The PDK used here is IHP SG13G2 with a modified .lib file: the timing, capacitance and power values were changed, while the .lef, .gds and wire RC files are unchanged. All results below are for the modified .lib, and differ from what the original PDK gives.

**config.mk**
```make
export PLATFORM = ihp-sg13g2
export DESIGN_NAME = prio_encoder_arb
export DESIGN_NICKNAME = d
export VERILOG_FILES = /design/src/rtl/prio_enc_pkg.sv /design/src/rtl/prio_encoder_arb_pick.sv /design/src/rtl/prio_encoder_arb.sv
export SDC_FILE = /design/constraint.sdc
export NUM_CORES = 1
export LEC_CHECK = 0
export BUFFER_PORTS_ARGS = -buffer_cell sg13g2_buf_2
export CAP_MARGIN = 30
export CORE_AREA = 22 22 85 88
export CTS_CLUSTER_SIZE = 5
export DETAILED_ROUTE_END_ITERATION = 8
export DIE_AREA = 0 0 107 110
export LIB_FILES = /design/modified/sg13g2_stdcell_typ_1p20V_25C.lib
export PLACE_DENSITY = 0.77
export SYNTH_ARGS = -nofsm -noshare
export SYNTH_HDL_FRONTEND = slang
export SYNTH_SLANG_ARGS = --single-unit
```
**constraint.sdc**
```tcl
create_clock -name clk -period 1.5 [get_ports clk]
set_input_delay 0.15 -clock clk [delete_from_list [all_inputs] [get_ports clk]]
set_output_delay 0.15 -clock clk [all_outputs]
set_load 0.01 [all_outputs]
```
**src/rtl/prio_enc_pkg.sv**
```systemverilog
// Shared definitions for the registered priority encoder / arbiter.
//   MODE_FIXED, MODE_RR : values for the RR parameter of prio_encoder_arb
//   MAX_N, MAX_W        : largest supported request count and its index width
//   onehot_of()         : one-hot vector (MAX_N wide) from an index
package prio_enc_pkg;

  localparam int unsigned MODE_FIXED = 0;
  localparam int unsigned MODE_RR    = 1;

  localparam int unsigned MAX_N = 64;
  localparam int unsigned MAX_W = 6;

  // One-hot decode; callers truncate the result to their own width.
  function automatic logic [MAX_N-1:0] onehot_of(input logic [MAX_W-1:0] idx);
    logic [MAX_N-1:0] r;
    r      = '0;
    r[idx] = 1'b1;
    return r;
  endfunction

endpackage

```
**src/rtl/prio_encoder_arb_pick.sv**
```systemverilog
// Combinational wrap-around priority search.
// Finds the highest set bit of vec at or below start; if none, continues from
// N-1 downward to start+1. Only indices 0..N-1 are ever visited, so the wrap
// is modulo N even when N is not a power of two.
//   vec   : candidate vector (N bits)
//   start : first index examined (must be < N)
//   found : any bit of vec set
//   idx   : selected index (0 when found=0)
module prio_pick
  import prio_enc_pkg::*;
#(
  parameter int unsigned N = 8
) (
  input  logic [N-1:0]         vec,
  input  logic [$clog2(N)-1:0] start,
  output logic                 found,
  output logic [$clog2(N)-1:0] idx
);

  localparam int unsigned W = $clog2(N);

  // Walk downward from start, first hit wins.
  always_comb begin
    logic [W-1:0] pos;
    found = 1'b0;
    idx   = '0;
    pos   = start;
    for (int k = 0; k < int'(N); k++) begin
      if (!found && vec[pos]) begin
        found = 1'b1;
        idx   = pos;
      end
      pos = (pos == '0) ? W'(N - 1) : pos - W'(1);
    end
  end

endmodule

```
**src/rtl/prio_encoder_arb.sv**
```systemverilog
// Registered priority encoder / arbiter with a one-entry valid/ready slot.
// Requests are captured into a sticky pending register; each cycle the slot
// (when free or being consumed) loads one index picked from pending|req,
// either by fixed priority (highest index) or round-robin.
//   clk        : system clock, rising edge
//   rst        : asynchronous active-high reset (deassertion synchronised)
//   req_i      : request lines; a high bit in any cycle registers one request
//   out_ready  : consumer accepts the slot this cycle
//   out_valid  : slot holds a selected index
//   out_idx    : selected request index
//   out_onehot : one-hot of out_idx, 0 when out_valid=0
//   pending    : requests registered but not yet loaded into the slot
//   busy       : out_valid | (|pending)
module prio_encoder_arb
  import prio_enc_pkg::*;
#(
  parameter  int unsigned N  = 8,
  parameter  int unsigned RR = MODE_FIXED,
  localparam int unsigned W  = $clog2(N)
) (
  input  logic         clk,
  input  logic         rst,
  input  logic [N-1:0] req_i,
  input  logic         out_ready,
  output logic         out_valid,
  output logic [W-1:0] out_idx,
  output logic [N-1:0] out_onehot,
  output logic [N-1:0] pending,
  output logic         busy
);

  // Reset: asserts immediately, releases two clocks after rst falls.
  logic [1:0] rst_sync;
  logic       rst_int;

  always_ff @(posedge clk or posedge rst) begin
    if (rst) rst_sync <= 2'b11;
    else     rst_sync <= {rst_sync[0], 1'b0};
  end

  assign rst_int = rst_sync[1];

  logic [W-1:0] last;

  logic [N-1:0] cand;
  logic [W-1:0] start;
  logic         found;
  logic [W-1:0] pick;
  logic [N-1:0] pick_oh;
  logic         load;
  logic         consume;

  logic         valid_n;
  logic [W-1:0] idx_n;
  logic [N-1:0] onehot_n;
  logic [N-1:0] pending_n;
  logic         busy_n;
  logic [W-1:0] last_n;

  // This cycle's requests are eligible immediately.
  assign cand = pending | req_i;

  // Round-robin resumes just below the last grant; last=0 starts at N-1.
  always_comb begin
    start = W'(N - 1);
    if (RR == MODE_RR) begin
      start = (last == '0) ? W'(N - 1) : last - W'(1);
    end
  end

  prio_pick #(
    .N (N)
  ) u_pick (
    .vec   (cand),
    .start (start),
    .found (found),
    .idx   (pick)
  );

  assign pick_oh = N'(onehot_of(MAX_W'(pick)));
  assign consume = out_valid & out_ready;
  assign load    = (~out_valid | out_ready) & found;

  // Slot, pending and pointer next-state.
  always_comb begin
    valid_n  = out_valid;
    idx_n    = out_idx;
    onehot_n = out_onehot;
    last_n   = last;
    if (load) begin
      valid_n  = 1'b1;
      idx_n    = pick;
      onehot_n = pick_oh;
      last_n   = pick;
    end else if (consume) begin
      valid_n  = 1'b0;
      idx_n    = '0;
      onehot_n = '0;
    end
    // A request on the loading bit merges into the load; a request on the
    // held (non-loading) bit stays pending as a fresh request.
    pending_n = cand & ~(load ? pick_oh : '0);
    busy_n    = valid_n | (|pending_n);
  end

  always_ff @(posedge clk or posedge rst_int) begin
    if (rst_int) begin
      out_valid  <= 1'b0;
      out_idx    <= '0;
      out_onehot <= '0;
      pending    <= '0;
      busy       <= 1'b0;
      last       <= '0;
    end else begin
      out_valid  <= valid_n;
      out_idx    <= idx_n;
      out_onehot <= onehot_n;
      pending    <= pending_n;
      busy       <= busy_n;
      last       <= last_n;
    end
  end

endmodule

```
**ihp-sg13g2_excerpts/config.mk**
```make
# From ihp-sg13g2/config.mk (excerpt)
# A value set with ?= is a default, which the design's own settings replace.
export DONT_USE_CELLS += \
sg13g2_lgcp_1 \
sg13g2_sighold \
sg13g2_slgcp_1 \
sg13g2_dfrbp_2
export IO_PLACER_V ?= Metal2
export IO_PLACER_H ?= Metal3
export MIN_ROUTING_LAYER    ?= Metal2
export MAX_ROUTING_LAYER    ?= Metal5
```
**ihp-sg13g2_excerpts/tech.lef**
```lef
# From ihp-sg13g2/lef/sg13g2_tech.lef (excerpt)
LAYER Metal1
  TYPE ROUTING ;
  DIRECTION HORIZONTAL ;
  PITCH 0.42 ;
  WIDTH 0.16 ;
END Metal1
LAYER Metal2
  TYPE ROUTING ;
  DIRECTION VERTICAL ;
  PITCH 0.48 ;
  WIDTH 0.20 ;
END Metal2
LAYER Metal3
  TYPE ROUTING ;
  DIRECTION HORIZONTAL ;
  PITCH 0.42 ;
  WIDTH 0.20 ;
END Metal3
LAYER Metal4
  TYPE ROUTING ;
  DIRECTION VERTICAL ;
  PITCH 0.48 ;
  WIDTH 0.20 ;
END Metal4
LAYER Metal5
  TYPE ROUTING ;
  DIRECTION HORIZONTAL ;
  PITCH 0.42 ;
  WIDTH 0.20 ;
END Metal5
# From ihp-sg13g2/lef/sg13g2_stdcell.lef (excerpt)
SITE CoreSite
  CLASS CORE ;
  SIZE 0.48 BY 3.78 ;
END CoreSite
```
**ihp-sg13g2_excerpts/setRC.tcl**
```tcl
# From ihp-sg13g2/setRC.tcl (excerpt)
# Resistance in kohm and capacitance in pF, per um of wire. Final timing uses extracted values instead.
set_layer_rc -layer Metal2 -resistance 2.53519E-03 -capacitance 1.69121E-04
set_layer_rc -layer Metal3 -resistance 1.54329E-03 -capacitance 1.82832E-04
set_layer_rc -layer Metal4 -resistance 6.31424E-04 -capacitance 1.66454E-04
set_layer_rc -layer Metal5 -resistance 6.84051E-04 -capacitance 8.57431E-05
set_wire_rc -signal -resistance 2.07259E-03 -capacitance 1.73072E-04
set_wire_rc -clock -resistance 2.48603E-03 -capacitance 1.44812E-04
```
**ihp-sg13g2_excerpts/modified/cells.lib**
```liberty
/* modified .lib (not the original values) */
/* An excerpt, not the whole library; the values are the modified ones that the flow read. Cells:
   for some kinds of gate, the type with the most instances after synthesis of run 1. Some cells of
   the worst setup path after synthesis of run 1 are included. Some of that path's arcs have their
   delay table, with only the index points near the path's slews and loads. Where several tables fit
   an arc's edges, the slowest sets its delay; tables that set no delay on this path are left out.
   Further tables are examples, with their first few index points only. Other cells, attributes and
   tables are omitted. */
/* /design/modified/sg13g2_stdcell_typ_1p20V_25C.lib (modified) */
library (sg13g2_stdcell_typ_1p20V_25C) {
  delay_model : table_lookup;
  capacitive_load_unit (1,pf);
  leakage_power_unit : "1pW";
  time_unit : "1ns";
  voltage_unit : "1V";
  nom_voltage : 1.2;
  power_lut_template (POWER_7x7ds1) {
    variable_1 : input_transition_time;
    variable_2 : total_output_net_capacitance;
  }
  lu_table_template (TIMING_DELAY_7x7ds1) {
    variable_1 : input_net_transition;
    variable_2 : total_output_net_capacitance;
  }
  power_lut_template (passive_POWER_7x1ds1) {
    variable_1 : input_transition_time;
  }
  cell (sg13g2_a21o_1) {
    area : 12.7008;
    cell_leakage_power : 98.1435;
    pin (X) {
      direction : "output";
      function : "((A1*A2)+B1)";
      timing () {
        related_pin : "A2";
        timing_sense : positive_unate;
        timing_type : combinational;
        when : "!B1";
        cell_rise (TIMING_DELAY_7x7ds1) {
          index_1 ("0.0186, 0.0966, 0.174");
          index_2 ("0.001, 0.0234, 0.039");
          values ( \
            "0.0601305, 0.110247, 0.14142", \
            "0.0837168, 0.134135, 0.165305", \
            "0.100941, 0.152137, 0.183359" \
          );
        }
      }
      internal_power () {
        related_pin : "B1";
        rise_power (POWER_7x7ds1) {
          index_1 ("0.0186, 0.0966, 0.174");
          index_2 ("0.001, 0.0234, 0.039");
          values ( \
            "0.00485155, 0.00517458, 0.00517569", \
            "0.00457517, 0.00484933, 0.00495342", \
            "0.00458067, 0.00476325, 0.0047753" \
          );
        }
      }
    }
    pin (A1) {
      direction : "input";
      capacitance : 0.00328827;
    }
    pin (A2) {
      direction : "input";
      capacitance : 0.00339688;
    }
    pin (B1) {
      direction : "input";
      capacitance : 0.00318427;
    }
  }
  cell (sg13g2_buf_1) {
    area : 7.2576;
    cell_leakage_power : 87.1504;
    pin (X) {
      direction : "output";
      function : "A";
    }
    pin (A) {
      direction : "input";
      capacitance : 0.0026708;
    }
  }
  cell (sg13g2_buf_2) {
    area : 9.072;
    pin (X) {
      direction : "output";
      function : "A";
      timing () {
        related_pin : "A";
        timing_sense : positive_unate;
        timing_type : combinational;
        cell_rise (TIMING_DELAY_7x7ds1) {
          index_1 ("0.0186, 0.0966, 0.174");
          index_2 ("0.001, 0.0468");
          values ( \
            "0.0655999, 0.147656", \
            "0.109405, 0.192726", \
            "0.137748, 0.222802" \
          );
        }
      }
    }
    pin (A) {
      direction : "input";
      capacitance : 0.00309073;
    }
  }
  cell (sg13g2_dfrbpq_1) {
    area : 48.9888;
    cell_leakage_power : 357.361;
    pin (Q) {
      direction : "output";
      function : "IQ";
      timing () {
        related_pin : "CLK";
        timing_sense : non_unate;
        timing_type : rising_edge;
        cell_fall (TIMING_DELAY_7x7ds1) {
          index_1 ("0.0186, 0.0966, 0.174");
          index_2 ("0.001, 0.0234");
          values ( \
            "0.157371, 0.2133", \
            "0.195732, 0.25179", \
            "0.221521, 0.277549" \
          );
        }
      }
    }
    pin (CLK) {
      direction : "input";
      capacitance : 0.00384986;
      internal_power () {
        rise_power (passive_POWER_7x1ds1) {
          index_1 ("0.0186, 0.0966");
          values ( \
            "0.00905838, 0.00874161" \
          );
        }
      }
    }
    pin (D) {
      direction : "input";
      capacitance : 0.00197327;
    }
    pin (RESET_B) {
      direction : "input";
      capacitance : 0.00707046;
    }
    ff (IQ,IQN) {
      clear : "RESET_B'";
      clocked_on : "CLK";
      next_state : "D";
    }
  }
  cell (sg13g2_inv_1) {
    area : 5.4432;
    cell_leakage_power : 43.4722;
    pin (Y) {
      direction : "output";
      function : "!(A)";
      timing () {
        related_pin : "A";
        timing_sense : negative_unate;
        timing_type : combinational;
        cell_rise (TIMING_DELAY_7x7ds1) {
          index_1 ("0.0186, 0.0966");
          index_2 ("0.001, 0.0234");
          values ( \
            "0.0285849, 0.118007", \
            "0.0553684, 0.177057" \
          );
        }
      }
    }
    pin (A) {
      direction : "input";
      capacitance : 0.00335492;
    }
  }
  cell (sg13g2_nand4_1) {
    area : 10.8864;
    cell_leakage_power : 68.6788;
    pin (Y) {
      direction : "output";
      function : "!(A*B*C*D)";
      timing () {
        related_pin : "A";
        timing_sense : negative_unate;
        timing_type : combinational;
        cell_rise (TIMING_DELAY_7x7ds1) {
          index_1 ("0.0186, 0.0966, 0.174");
          index_2 ("0.001, 0.0234");
          values ( \
            "0.0299798, 0.0998276", \
            "0.0577778, 0.147398", \
            "0.0715788, 0.185332" \
          );
        }
      }
    }
    pin (A) {
      direction : "input";
      capacitance : 0.00287103;
    }
    pin (B) {
      direction : "input";
      capacitance : 0.00301034;
    }
    pin (C) {
      direction : "input";
      capacitance : 0.00302907;
    }
    pin (D) {
      direction : "input";
      capacitance : 0.00299934;
    }
  }
  cell (sg13g2_nor2_1) {
    area : 7.2576;
    cell_leakage_power : 67.168;
    pin (Y) {
      direction : "output";
      function : "!(A+B)";
      timing () {
        related_pin : "A";
        timing_sense : negative_unate;
        timing_type : combinational;
        cell_rise (TIMING_DELAY_7x7ds1) {
          index_1 ("0.0186, 0.0966, 0.174");
          index_2 ("0.001, 0.0234");
          values ( \
            "0.029783, 0.122771", \
            "0.0465835, 0.144868", \
            "0.0557123, 0.164149" \
          );
        }
      }
      internal_power () {
        related_pin : "B";
        rise_power (POWER_7x7ds1) {
          index_1 ("0.0186, 0.0966, 0.174");
          index_2 ("0.001, 0.0234, 0.039");
          values ( \
            "0.00171762, 0.00203889, 0.00204082", \
            "0.00165348, 0.00184412, 0.00187143", \
            "0.00177197, 0.00182711, 0.00184175" \
          );
        }
      }
    }
    pin (A) {
      direction : "input";
      capacitance : 0.00322312;
    }
    pin (B) {
      direction : "input";
      capacitance : 0.0030942;
    }
  }
  cell (sg13g2_o21ai_1) {
    area : 9.072;
    cell_leakage_power : 68.3856;
    pin (Y) {
      direction : "output";
      function : "!((A1+A2)*B1)";
      timing () {
        related_pin : "A2";
        timing_sense : negative_unate;
        timing_type : combinational;
        cell_rise (TIMING_DELAY_7x7ds1) {
          index_1 ("0.0186, 0.0966");
          index_2 ("0.001, 0.0234, 0.039");
          values ( \
            "0.0643322, 0.238, 0.35611", \
            "0.0966871, 0.277191, 0.395688" \
          );
        }
      }
    }
    pin (A1) {
      direction : "input";
      capacitance : 0.00360756;
    }
    pin (A2) {
      direction : "input";
      capacitance : 0.00357444;
    }
    pin (B1) {
      direction : "input";
      capacitance : 0.0034343;
    }
  }
  cell (sg13g2_or4_1) {
    area : 14.5152;
    cell_leakage_power : 80.6709;
    pin (X) {
      direction : "output";
      function : "(A+B+C+D)";
      timing () {
        related_pin : "B";
        timing_sense : positive_unate;
        timing_type : combinational;
        cell_fall (TIMING_DELAY_7x7ds1) {
          index_1 ("0.0186, 0.0966");
          index_2 ("0.001, 0.0234");
          values ( \
            "0.166819, 0.246797", \
            "0.191223, 0.271346" \
          );
        }
      }
    }
    pin (A) {
      direction : "input";
      capacitance : 0.00315718;
    }
    pin (B) {
      direction : "input";
      capacitance : 0.00304652;
    }
    pin (C) {
      direction : "input";
      capacitance : 0.00300656;
    }
    pin (D) {
      direction : "input";
      capacitance : 0.00290639;
    }
  }
  cell (sg13g2_tiehi) {
    area : 7.2576;
    cell_leakage_power : 24.3878;
    pin (L_HI) {
      direction : "output";
      function : "1";
    }
  }
}
```
Results with the modified .lib:
# Cells and area after synthesis of run 1, for the excerpt's cell types
[synth_cells_by_type] cell_type="dfrbpq_1" count=22 total_area_um2=1077.8
[synth_cells_by_type] cell_type="nor2_1" count=17 total_area_um2=123.4
[synth_cells_by_type] cell_type="a21o_1" count=8 total_area_um2=101.6
[synth_cells_by_type] cell_type="or4_1" count=7 total_area_um2=101.6
[synth_cells_by_type] cell_type="inv_1" count=4 total_area_um2=21.8
[synth_cells_by_type] cell_type="o21ai_1" count=3 total_area_um2=27.2
[synth_cells_by_type] cell_type="nand4_1" count=2 total_area_um2=21.8
[synth_cells_by_type] cell_type="buf_1" count=2 total_area_um2=14.5
[synth_cells_by_type] cell_type="buf_2" count=1 total_area_um2=9.1
[synth_cells_by_type] cell_type="tiehi" count=1 total_area_um2=7.3
[synth_cells_by_type] cell_type="other types (9)" count=31 total_area_um2=301.1
[synth_cells_by_type] cell_type="total" count=98 total_area_um2=1807.0

# Worst setup path after synthesis of run 1, arc by arc
# No wires, ideal clock.
[synth_launch] kind="register -> register" launch_clock_arrival_ns=0.0000
[synth_arcs] cell_type="dfrbpq_1" arc="CLK->Q" edge_in_out="rise->fall" in_slew_ns=0.0000 load_cap_pF=0.0226 cell_delay_ns=0.2022 out_arrival_ns=0.2022
[synth_arcs] cell_type="or4_1" arc="A->X" edge_in_out="fall->fall" in_slew_ns=0.0780 load_cap_pF=0.0181 cell_delay_ns=0.2508 out_arrival_ns=0.4530
[synth_arcs] cell_type="or4_1" arc="B->X" edge_in_out="fall->fall" in_slew_ns=0.0830 load_cap_pF=0.0070 cell_delay_ns=0.2085 out_arrival_ns=0.6615
[synth_arcs] cell_type="o21ai_1" arc="A2->Y" edge_in_out="fall->rise" in_slew_ns=0.0505 load_cap_pF=0.0031 cell_delay_ns=0.0944 out_arrival_ns=0.7559
[synth_arcs] cell_type="buf_2" arc="A->X" edge_in_out="rise->rise" in_slew_ns=0.0823 load_cap_pF=0.0276 cell_delay_ns=0.1496 out_arrival_ns=0.9055
[synth_arcs] cell_type="a21o_1" arc="A2->X" edge_in_out="rise->rise" in_slew_ns=0.0798 load_cap_pF=0.0020 cell_delay_ns=0.0808 out_arrival_ns=0.9863
[synth_capture] arrival_time_ns=0.9863 t_required_ns=1.3827 setup_slack_ns=0.3964

Results with the modified .lib:
==> flow_summary.toml, run 1 <==
[run_status]
status = "finished, final reports clean"

[layout]
final_nets = 149
nFillCells = 244
drive_above_1_share = 0.2826
final_util = 0.5388
area.growth.synth_to_final_pct = 20.48
diodes = 0

[die]
core-area_um2 = 4041
pin_count = 32
die_h_um = 110
num_rows = 17
dieArea_um2 = 11770
start_util = 0.4472
tapCellCount = 0
die_x_um = 107

[routing]
vias = 892
drc = 0
drt_iter0_markers = 41
drt-pass1-iter-count = 4
wl_per_cell_um = 28.69
routed_wl_um = 3959
postRouteAntennaNets = 0
vias_per_cell = 6.464

[logic_synthesis]
synth_flop_cell = "dfrbpq_1"
yosys_register_bits = 22
synth_top_area_frac = 0.5964
synth.area.top_cells = "dfrbpq_1, nor2_1, or4_1"
syn_nets = 109
yosysWarningCount = 1
synth_common_cells = "dfrbpq_1, nor2_1, a21o_1, a21oi_1, or4_1"
synth_seq_area_share = 0.5964
syn_area_um2 = 1807
syn-mean-instance-area_um2 = 18.44
synth_largest_area_cell = "dfrbpq_1"
synth_cell_types = 19
yosysMostFrequentCell = "dfrbpq_1"
syn_inst = 98

[worst_setup_path]
arrival_ns = 1.42
reg2reg_from = "pending[6]$_DFF_PP0_"
path_max_fanout = 8
r2r-end = "out_onehot[4]$_DFFE_PP0P_"
path_class = "reg2reg"
startpoint_type = "register"
r2r_cells = 5
required_ns = 1.63
r2r_slack_ns = 0.21
endpoint_kind = "register"

[clocking]
postCtsSetupBuffers = 0
root_buffer = "buf_2"
path_clk_slew_ns = 0.09
cts_buffers = 5
hold_buffers = 0
clk_path_buf_depth = 2
clk_latency_ns = 0.25
cts_tree = "built"
cts_sinks = 22
cts_htree_levels = 2
cts-resized-gates = 0

[global_route]
metal3_usage = 0.06656
grt_pass1_vias = 872
grt-busiest-layer = "Metal2"
grtUsagemetal4 = 0.004493
antenna_found_initial = 0
grt_overflow = 0
grt_start_max_net_pins = 9
gr-usage-all-layers = 0.04861
grt_first_pass_wirelength_um = 5911
grt_util_metal2 = 0.1311

[timing]
clock_skew_ns = 0.006398
worst_slew_pin_slew_ns = 0.4361
fmax_ghz = 0.7761
slew_violations = 0
setup_viol = 0
hold_viol = 0
period_share = 0.8590
rsz0062_at_grt = "false"
slew_headroom = 0.8261
finalCriticalPeriod_ns = 1.288
drv_fanout = 0
setup_tns_ns = 0

[pwr]
p_int_w = 0.0007155
ir_worst_vdd_v = 0.005991
power_frac_clock = 0.240
pwr-share-comb = 0.061
power_frac_seq = 0.698
pwr_density_cell_nw_per_um2 = 420.7
p_leak_nw = 60.08
power_switching_w = 0.0002005
swShare = 0.2189

[min_path]
hp-class = "in2reg"
hp-start = "req_i[0]"
min_path_cells = 3
holdPathEnd = "pending[0]$_DFF_PP0_"

[run]
maxCapViolations = 0

[placement]
gp_congestion = 0.4877
io_buffer_count = 31
dp_hpwl_um = 3143
[metal layers]
metal,routed length (um),share of wire
Metal5,0,0
Metal4,155,0.039
Metal3,1554,0.39
Metal2,2250,0.57
[logic make-up after synthesis]
kind of cell / count (synthesis) / synth area share
buffers and inverters: 7 / 0.02510
DFF: 22 / 0.5964
AOI/OAI and AO/OA: 23 / 0.1375
other: 1 / 0.004016
and+or+nand+nor: 45 / 0.2370
[placed cells by master (no fill, tap or decap)]
| master | instances |
|---|---|
| nor3_1 | 6 |
| or2_1 | 4 |
| buf_4 | 2 |
| nor2b_1 | 1 |
| buf_1 | 4 |
| nand2b_1 | 1 |
| nor2_1 | 17 |
| nand4_1 | 2 |
| nor4_1 | 6 |
| nand2_1 | 1 |
| a21oi_1 | 8 |
| a221oi_1 | 1 |
| inv_1 | 4 |
| dfrbpq_1 | 22 |
| o21ai_1 | 3 |
| buf_2 | 37 |
| tiehi | 1 |
| a21o_1 | 8 |
| a22oi_1 | 3 |
| or4_1 | 7 |
[through the flow]
stage	std cells	hold slack (ns)	power (W)	worst slack, ns	instance area [um^2]
final	138	0.09090	0.0009161	0.2115	2177
after global routing	138	0.07938	0.0009458	0.1374	2177
after CTS	138	0.08834	0.0009209	0.2125	2177
after detailed placement	131	0.1979	0.0007114	0.2328	2103
after global placement	131	0.1949	0.0007087	0.2650	2103
after floorplan	98	0.1893	0.0006807	0.3964	1807
[registers in the layout (all words and copies together), names as in the netlist]
signal,flops
out_idx,3
rst_sync,2
busy,1
pending,8
out_onehot,8
[worst max-delay path by stage]
stage	start	end	slack, ns	cells past startpoint
floorplan	pending[6]$_DFF_PP0_	out_onehot[0]$_DFFE_PP0P_	0.40	5
global route	pending[3]$_DFF_PP0_	out_onehot[4]$_DFFE_PP0P_	0.14	5
CTS	pending[6]$_DFF_PP0_	out_onehot[4]$_DFFE_PP0P_	0.21	5
detailed placement	req_i[6]	out_onehot[4]$_DFFE_PP0P_	0.23	6
global placement	req_i[6]	out_onehot[5]$_DFFE_PP0P_	0.27	6
finish	pending[6]$_DFF_PP0_	out_onehot[4]$_DFFE_PP0P_	0.21	5
[worst max-delay path, cell delays in order, from the launching register on]
cell      delay, ns
dfrbpq_1       0.24
or4_1          0.27
or4_1          0.22
o21ai_1        0.10
buf_1          0.22
a21o_1         0.12
[layout make-up]
cell class | instances | area, um^2 | share of cell area
Clock buffer | 7 | 74.39 | 0.03417
Inverter | 4 | 21.77 | 0.01000
Tie cell | 1 | 7.258 | 0.003333
Timing Repair Buffer | 36 | 319.3 | 0.1467
Multi-Input combinational cell | 68 | 676.8 | 0.3108
Sequential cell | 22 | 1078 | 0.4950
[power by group through the flow]
stage	Sequential, W	Combinational [W]	Clock [W]
2_1_floorplan	0.000661	0.0000196	0
3_3_place_gp	0.000655	0.0000540	0
3_5_place_dp	0.000655	0.0000561	0
4_1_cts	0.000640	0.0000569	0.000224
5_1_grt	0.000641	0.0000621	0.000243
6_report	0.000640	0.0000561	0.000220
Note: power is estimated with default switching activity, not from simulation.
==> run 2, diff against run 1 <==
Clock period 1.5 ns to 1.3 ns, I/O delays scaled along.
Results with the modified .lib:
==> flow_summary.toml, run 2 (same netlist as run 1, synthesis figures left out) <==
[die]
die_h_um = 110
die_x_um = 107
start_util = 0.4472
core-area_um2 = 4041
num_rows = 17
pin_count = 32
tapCellCount = 0
dieArea_um2 = 11770

[timing]
finalCriticalPeriod_ns = 1.224
rsz0062_at_grt = "false"
fin_ws_ns = 0.07611
clock_skew_ns = 0.006533
period_share = 0.9415
drv_fanout = 0
worst_hold_slack_ns = 0.06523
fmax_ghz = 0.8171
slew_violations = 0
hold_viol = 0
slew_headroom = 0.8879
worst_slew_pin_slew_ns = 0.2811
setup_tns_ns = 0
setup_viol = 0

[worst_setup_path]
reg2reg_from = "pending[5]$_DFF_PP0_"
path_class = "reg2reg"
slowest_stage = "or4_1"
r2r-end = "out_onehot[0]$_DFFE_PP0P_"
path_max_fanout = 8
required_ns = 1.44
cp-startpoint = "pending[5]$_DFF_PP0_"
r2r_slack_ns = 0.08
r2r_cells = 5
endpoint_kind = "register"
startpoint_type = "register"
slowest_delay_ns = 0.26
path_cells = "or4_1 -> or4_1 -> o21ai_1 -> buf_2 -> a21o_1"
crit_family = "simple AND/OR/NAND/NOR gates"
path_buf_inv = 1
arrival_ns = 1.36
path_depth = 5
endpoint = "out_onehot[0]$_DFFE_PP0P_"
crit_top_cell = "or4_1"

[layout]
nFillCells = 232
final_area_um2 = 2195
final_nets = 151
final_cell_mix = "buf_2, dfrbpq_1, nor2_1"
area.growth.synth_to_final_pct = 21.49
top_regs = "out_onehot x8, pending x8, out_idx x3"
final_common_cell = "buf_2"
drive_above_1_share = 0.2929
diodes = 0

[clocking]
clk_latency_ns = 0.25
root_buffer = "buf_2"
clk_path_buf_depth = 2
cts_sinks = 22
cts_htree_levels = 2
cts_tree = "built"
path_clk_slew_ns = 0.09
hold_buffers = 0
cts-resized-gates = 0
postCtsSetupBuffers = 0
cts_buffers = 5

[routing]
drc = 0
drt-pass1-iter-count = 4
routed_wl_um = 3886
drt_iter0_markers = 101
vias_per_cell = 6.357
wl_per_cell_um = 27.76
postRouteAntennaNets = 0
vias = 890

[pwr]
pwr_density_cell_nw_per_um2 = 480.2
p_leak_nw = 60.69
ir_worst_vdd_v = 0.002337

[global_route]
grt_pass1_vias = 934
antenna_found_initial = 0
grt_overflow = 0
grt_start_max_net_pins = 9
grt_first_pass_wirelength_um = 5976
gr-usage-all-layers = 0.04816

[placement]
pre_cts_slack_ns = 0.05738
io_buffer_count = 31
place_area_um2 = 2119
dp_hpwl_um = 3147
gp_congestion = 0.4804

[min_path]
hp-class = "in2reg"
min_path_cells = 3

[run]
maxCapViolations = 0

[run_status]
status = "finished, final reports clean"
-- run 2: changes by cell type in the layout (fill, tap and decap cells not counted), sizes merged --
| cell | delta |
|---|---|
| buf | +2 |
-- run 2: area by class of cell --
type                            count  area, um^2  share of cell area
Sequential cell                    22        1078              0.4909
Inverter                            4       21.77            0.009917
Multi-Input combinational cell     68       676.8              0.3083
Clock buffer                        7       74.39             0.03388
Timing Repair Buffer               38       337.5              0.1537
Tie cell                            1       7.258            0.003306
-- run 2: routing by layer --
layer | GRT usage | wire, um
Metal2 | 0.1283 | 2214
Metal3 | 0.06720 | 1521
Metal4 | 0.004493 | 151
Metal5 | 0 | 0
-- run 2: through the flow --
step           instances    util  total power (W)
5_1_grt              140  0.5433         0.001091
3_3_place_gp         133  0.5245        0.0008182
6_report             140  0.5433         0.001054
3_5_place_dp         133  0.5245        0.0008218
4_1_cts              140  0.5429         0.001059
2_1_floorplan         98       -        0.0007855
-- run 2: worst min-delay path by stage --
stage,from,to,slack (ns)
2_1_floorplan,rst_sync[0]$_DFF_PP1_,rst_sync[1]$_DFF_PP1_,0.19
3_3_place_gp,rst_sync[0]$_DFF_PP1_,rst_sync[1]$_DFF_PP1_,0.20
3_5_place_dp,rst_sync[0]$_DFF_PP1_,rst_sync[1]$_DFF_PP1_,0.20
4_1_cts,req_i[0],pending[0]$_DFF_PP0_,0.06
5_1_grt,req_i[0],pending[0]$_DFF_PP0_,0.05
6_report,req_i[0],pending[0]$_DFF_PP0_,0.07
-- run 2: power by group --
part	internal, W	switching (W)	total (W)
Sequential	0.000726	0.0000132	0.000739
Combinational	0.0000214	0.0000434	0.0000648
Clock	0.0000792	0.000171	0.000250
Total	0.000827	0.000228	0.00105
-- run 2: worst reg2reg max path, stage by stage, from the launching register on --
cell      delay, ns
dfrbpq_1       0.23
or4_1          0.26
or4_1          0.23
o21ai_1        0.11
buf_2          0.18
a21o_1         0.09
==> run 3, diff against run 2 <==
Settings changed: ABC_AREA set to 1, CORE_AREA 22 22 85 88 to not set, CORE_UTILIZATION set to 57, DIE_AREA 0 0 107 110 to not set, PLACE_DENSITY 0.77 to 0.85, SYNTH_HIERARCHICAL set to 1.
Results with the modified .lib:
==> flow_summary.toml, run 3 <==
[run_status]
status = "finished with violations"
violations = "setup timing"

[clocking]
path_clk_slew_ns = 0.06
root_buffer = "buf_4"
cts_htree_levels = 2
clk_path_buf_depth = 2
clk_latency_ns = 0.24
hold_buffers = 0
cts_buffers = 5
cts_tree = "built"
cts_sinks = 23

[pwr]
p_leak_nw = 51.20
pwr_density_cell_nw_per_um2 = 415.7
ir_worst_vdd_v = 0.003310

[global_route]
grt_first_pass_wirelength_um = 10810
antenna_found_initial = 0
grt_overflow = 0
grt_start_max_net_pins = 20
gr-usage-all-layers = 0.08585
grt_pass1_vias = 1778

[worst_setup_path]
r2r_cells = 22
slowest_stage = "dfrbpq_1"
arrival_ns = 2.05
path_class = "reg2reg"
path_max_fanout = 3
startpoint_type = "register"
required_ns = 1.43
slowest_delay_ns = 0.23
path_cells = "nor2_2 -> inv_2 -> inv_1 -> a21oi_1 -> inv_1 -> a21oi_1 -> nor2b_1 -> nor2_2 -> nor4_2 -> buf_1 -> a21oi_1 -> nor2_1 -> nor2_1 -> nor2b_1 -> nand2_2 -> buf_4 -> nor2_2 -> a21oi_1 -> nor2_2 -> nand2_2 -> nor2_1 -> nand2_1"
endpoint_kind = "register"

[logic_synthesis]
yosysMostFrequentCell = "nor2_1"
synth_seq_area_share = 0.3860
yosys_register_bits = 23
syn-mean-instance-area_um2 = 12.80
synth_common_cells = "nor2_1, inv_1, dfrbpq_1"
synth_flop_cell = "dfrbpq_1"
syn_inst = 228
synth_cell_types = 25
syn_area_um2 = 2919
yosysWarningCount = 4
synth.area.top_cells = "dfrbpq_1, nor2_1, inv_1"
synth_top_area_frac = 0.3860
synth_largest_area_cell = "dfrbpq_1"

[layout]
final_nets = 373
final_util = 0.8547
final_cell_mix = "buf_1, nor2_1, buf_2"
diodes = 0
final_common_cell = "buf_1"
seq_area_um2 = 1132
nFillCells = 176
drive_above_1_share = 0.3370
top_regs = "out_onehot x8, pending x8, out_idx x3"
multiInputGateArea_um2 = 1559
area.growth.synth_to_final_pct = 41.52

[placement]
gp_congestion = 0.4754
io_buffer_count = 31
dp_hpwl_um = 5327

[routing]
routed_wl_um = 8652
drc = 0
vias = 2089
wl_per_cell_um = 23.90
drt_iter0_markers = 165
vias_per_cell = 5.771
drt-pass1-iter-count = 4
postRouteAntennaNets = 0

[die]
core-area_um2 = 4834
num_rows = 18
die_h_um = 106.6
dieArea_um2 = 11360
start_util = 0.6040
tapCellCount = 0
die_x_um = 106.6
pin_count = 32

[timing]
rsz0062_at_grt = "true"
period_share = 1.480
slew_headroom = 0.9095
fmax_ghz = 0.5196
worst_slew_pin_slew_ns = 0.2269
setup_tns_ns = -10.73
clock_skew_ns = 0.005116
setup_viol = 21
finalCriticalPeriod_ns = 1.925
drv_fanout = 0
slew_violations = 0
fin_ws_ns = -0.6245
hold_viol = 0

[min_path]
hp-class = "in2async"

[run]
maxCapViolations = 0
[run 3: changes by cell type after synthesis, sizes merged, moves of 7 or more]
| cell | previous run | this run |
|---|---|---|
| nand2 | 1 | 15 |
| inv | 4 | 43 |
| nor2b | 1 | 14 |
| a21oi | 8 | 16 |
| or4 | 7 | 0 |
| a21o | 8 | 1 |
| nor2 | 17 | 73 |
| nor3 | 6 | 19 |
[run 3: timing repair]
| item | in CTS | in global routing |
|---|---|---|
| endpoints found under the setup margin | 21 | 21 |
| resized for setup | 14 | 27 |
| pin swaps | 12 | 15 |
| setup buffers | 5 | 7 |
[run 3: kinds of logic after synthesis]
kind of cell           after synthesis  synth area share
AO/OA/AOI/OAI                       29           0.09753
XOR/XNOR                             4           0.01989
flip-flops                          23            0.3860
AND/OR/NAND/NOR                    125            0.3692
other                                1          0.002486
buffers and inverters               46            0.1249
[run 3: final timing paths]
check / slack [ns] / from / to
min reg2reg: 0.22 / rst_sync[0]$_DFF_PP1_ / rst_sync[1]$_DFF_PP1_
max in group asynchronous: 0.51 / rst_sync[1]$_DFF_PP1_ / out_onehot[7]$_DFFE_PP0P_
max: -0.62 / pending[4]$_DFF_PP0_ / busy$_DFF_PP0_
min in group clk: 0.18 / out_ready / out_valid$_DFF_PP0_
min: 0.17 / rst / rst_sync[1]$_DFF_PP1_
max reg2reg: -0.62 / pending[4]$_DFF_PP0_ / busy$_DFF_PP0_
[run 3: area by class of cell]
class / count / area share
Sequential cell: 23 / 0.2740
Tie cell: 11 / 0.01932
Clock buffer: 7 / 0.02284
Timing Repair Buffer: 120 / 0.2358
Inverter: 43 / 0.07071
Multi-Input combinational cell: 158 / 0.3772
[run 3: worst max-delay path: cells and delay by family (launching register included)]
| family | cells | cell delay [ns] |
|---|---|---|
| and+or+nand+nor | 13 | 0.78 |
| AOI/OAI and AO/OA | 4 | 0.35 |
| DFF | 1 | 0.23 |
| buffers and inverters | 5 | 0.44 |
[run 3: power by group]
group	switching (W)	total [W]	internal, W
Sequential	0.0000374	0.000880	0.000843
Combinational	0.000368	0.000539	0.000170
Clock	0.000192	0.000299	0.000107
[run 3: per-stage QoR]
step / worst slack, ns / power, W / instance area [um^2] / hold slack (ns) / std cells
2_1_floorplan: -0.2512 / 0.001139 / 3043 / 0.1893 / 238
3_3_place_gp: -0.3324 / 0.001291 / 3774 / 0.1954 / 343
3_5_place_dp: -0.4529 / 0.001314 / 3774 / 0.2070 / 343
4_1_cts: -0.3996 / 0.001618 / 3954 / 0.1675 / 355
5_1_grt: -0.7586 / 0.001797 / 4131 / 0.1798 / 362
6_report: -0.6245 / 0.001718 / 4131 / 0.1729 / 362
[run 3: per-layer routing]
metal,track usage,vias up,routed length (um)
Metal5,0,-,14
Metal2,0.2406,931,4509
Metal4,0.0004342,8,1044
Metal1,-,982,-
Metal3,0.1179,168,3083
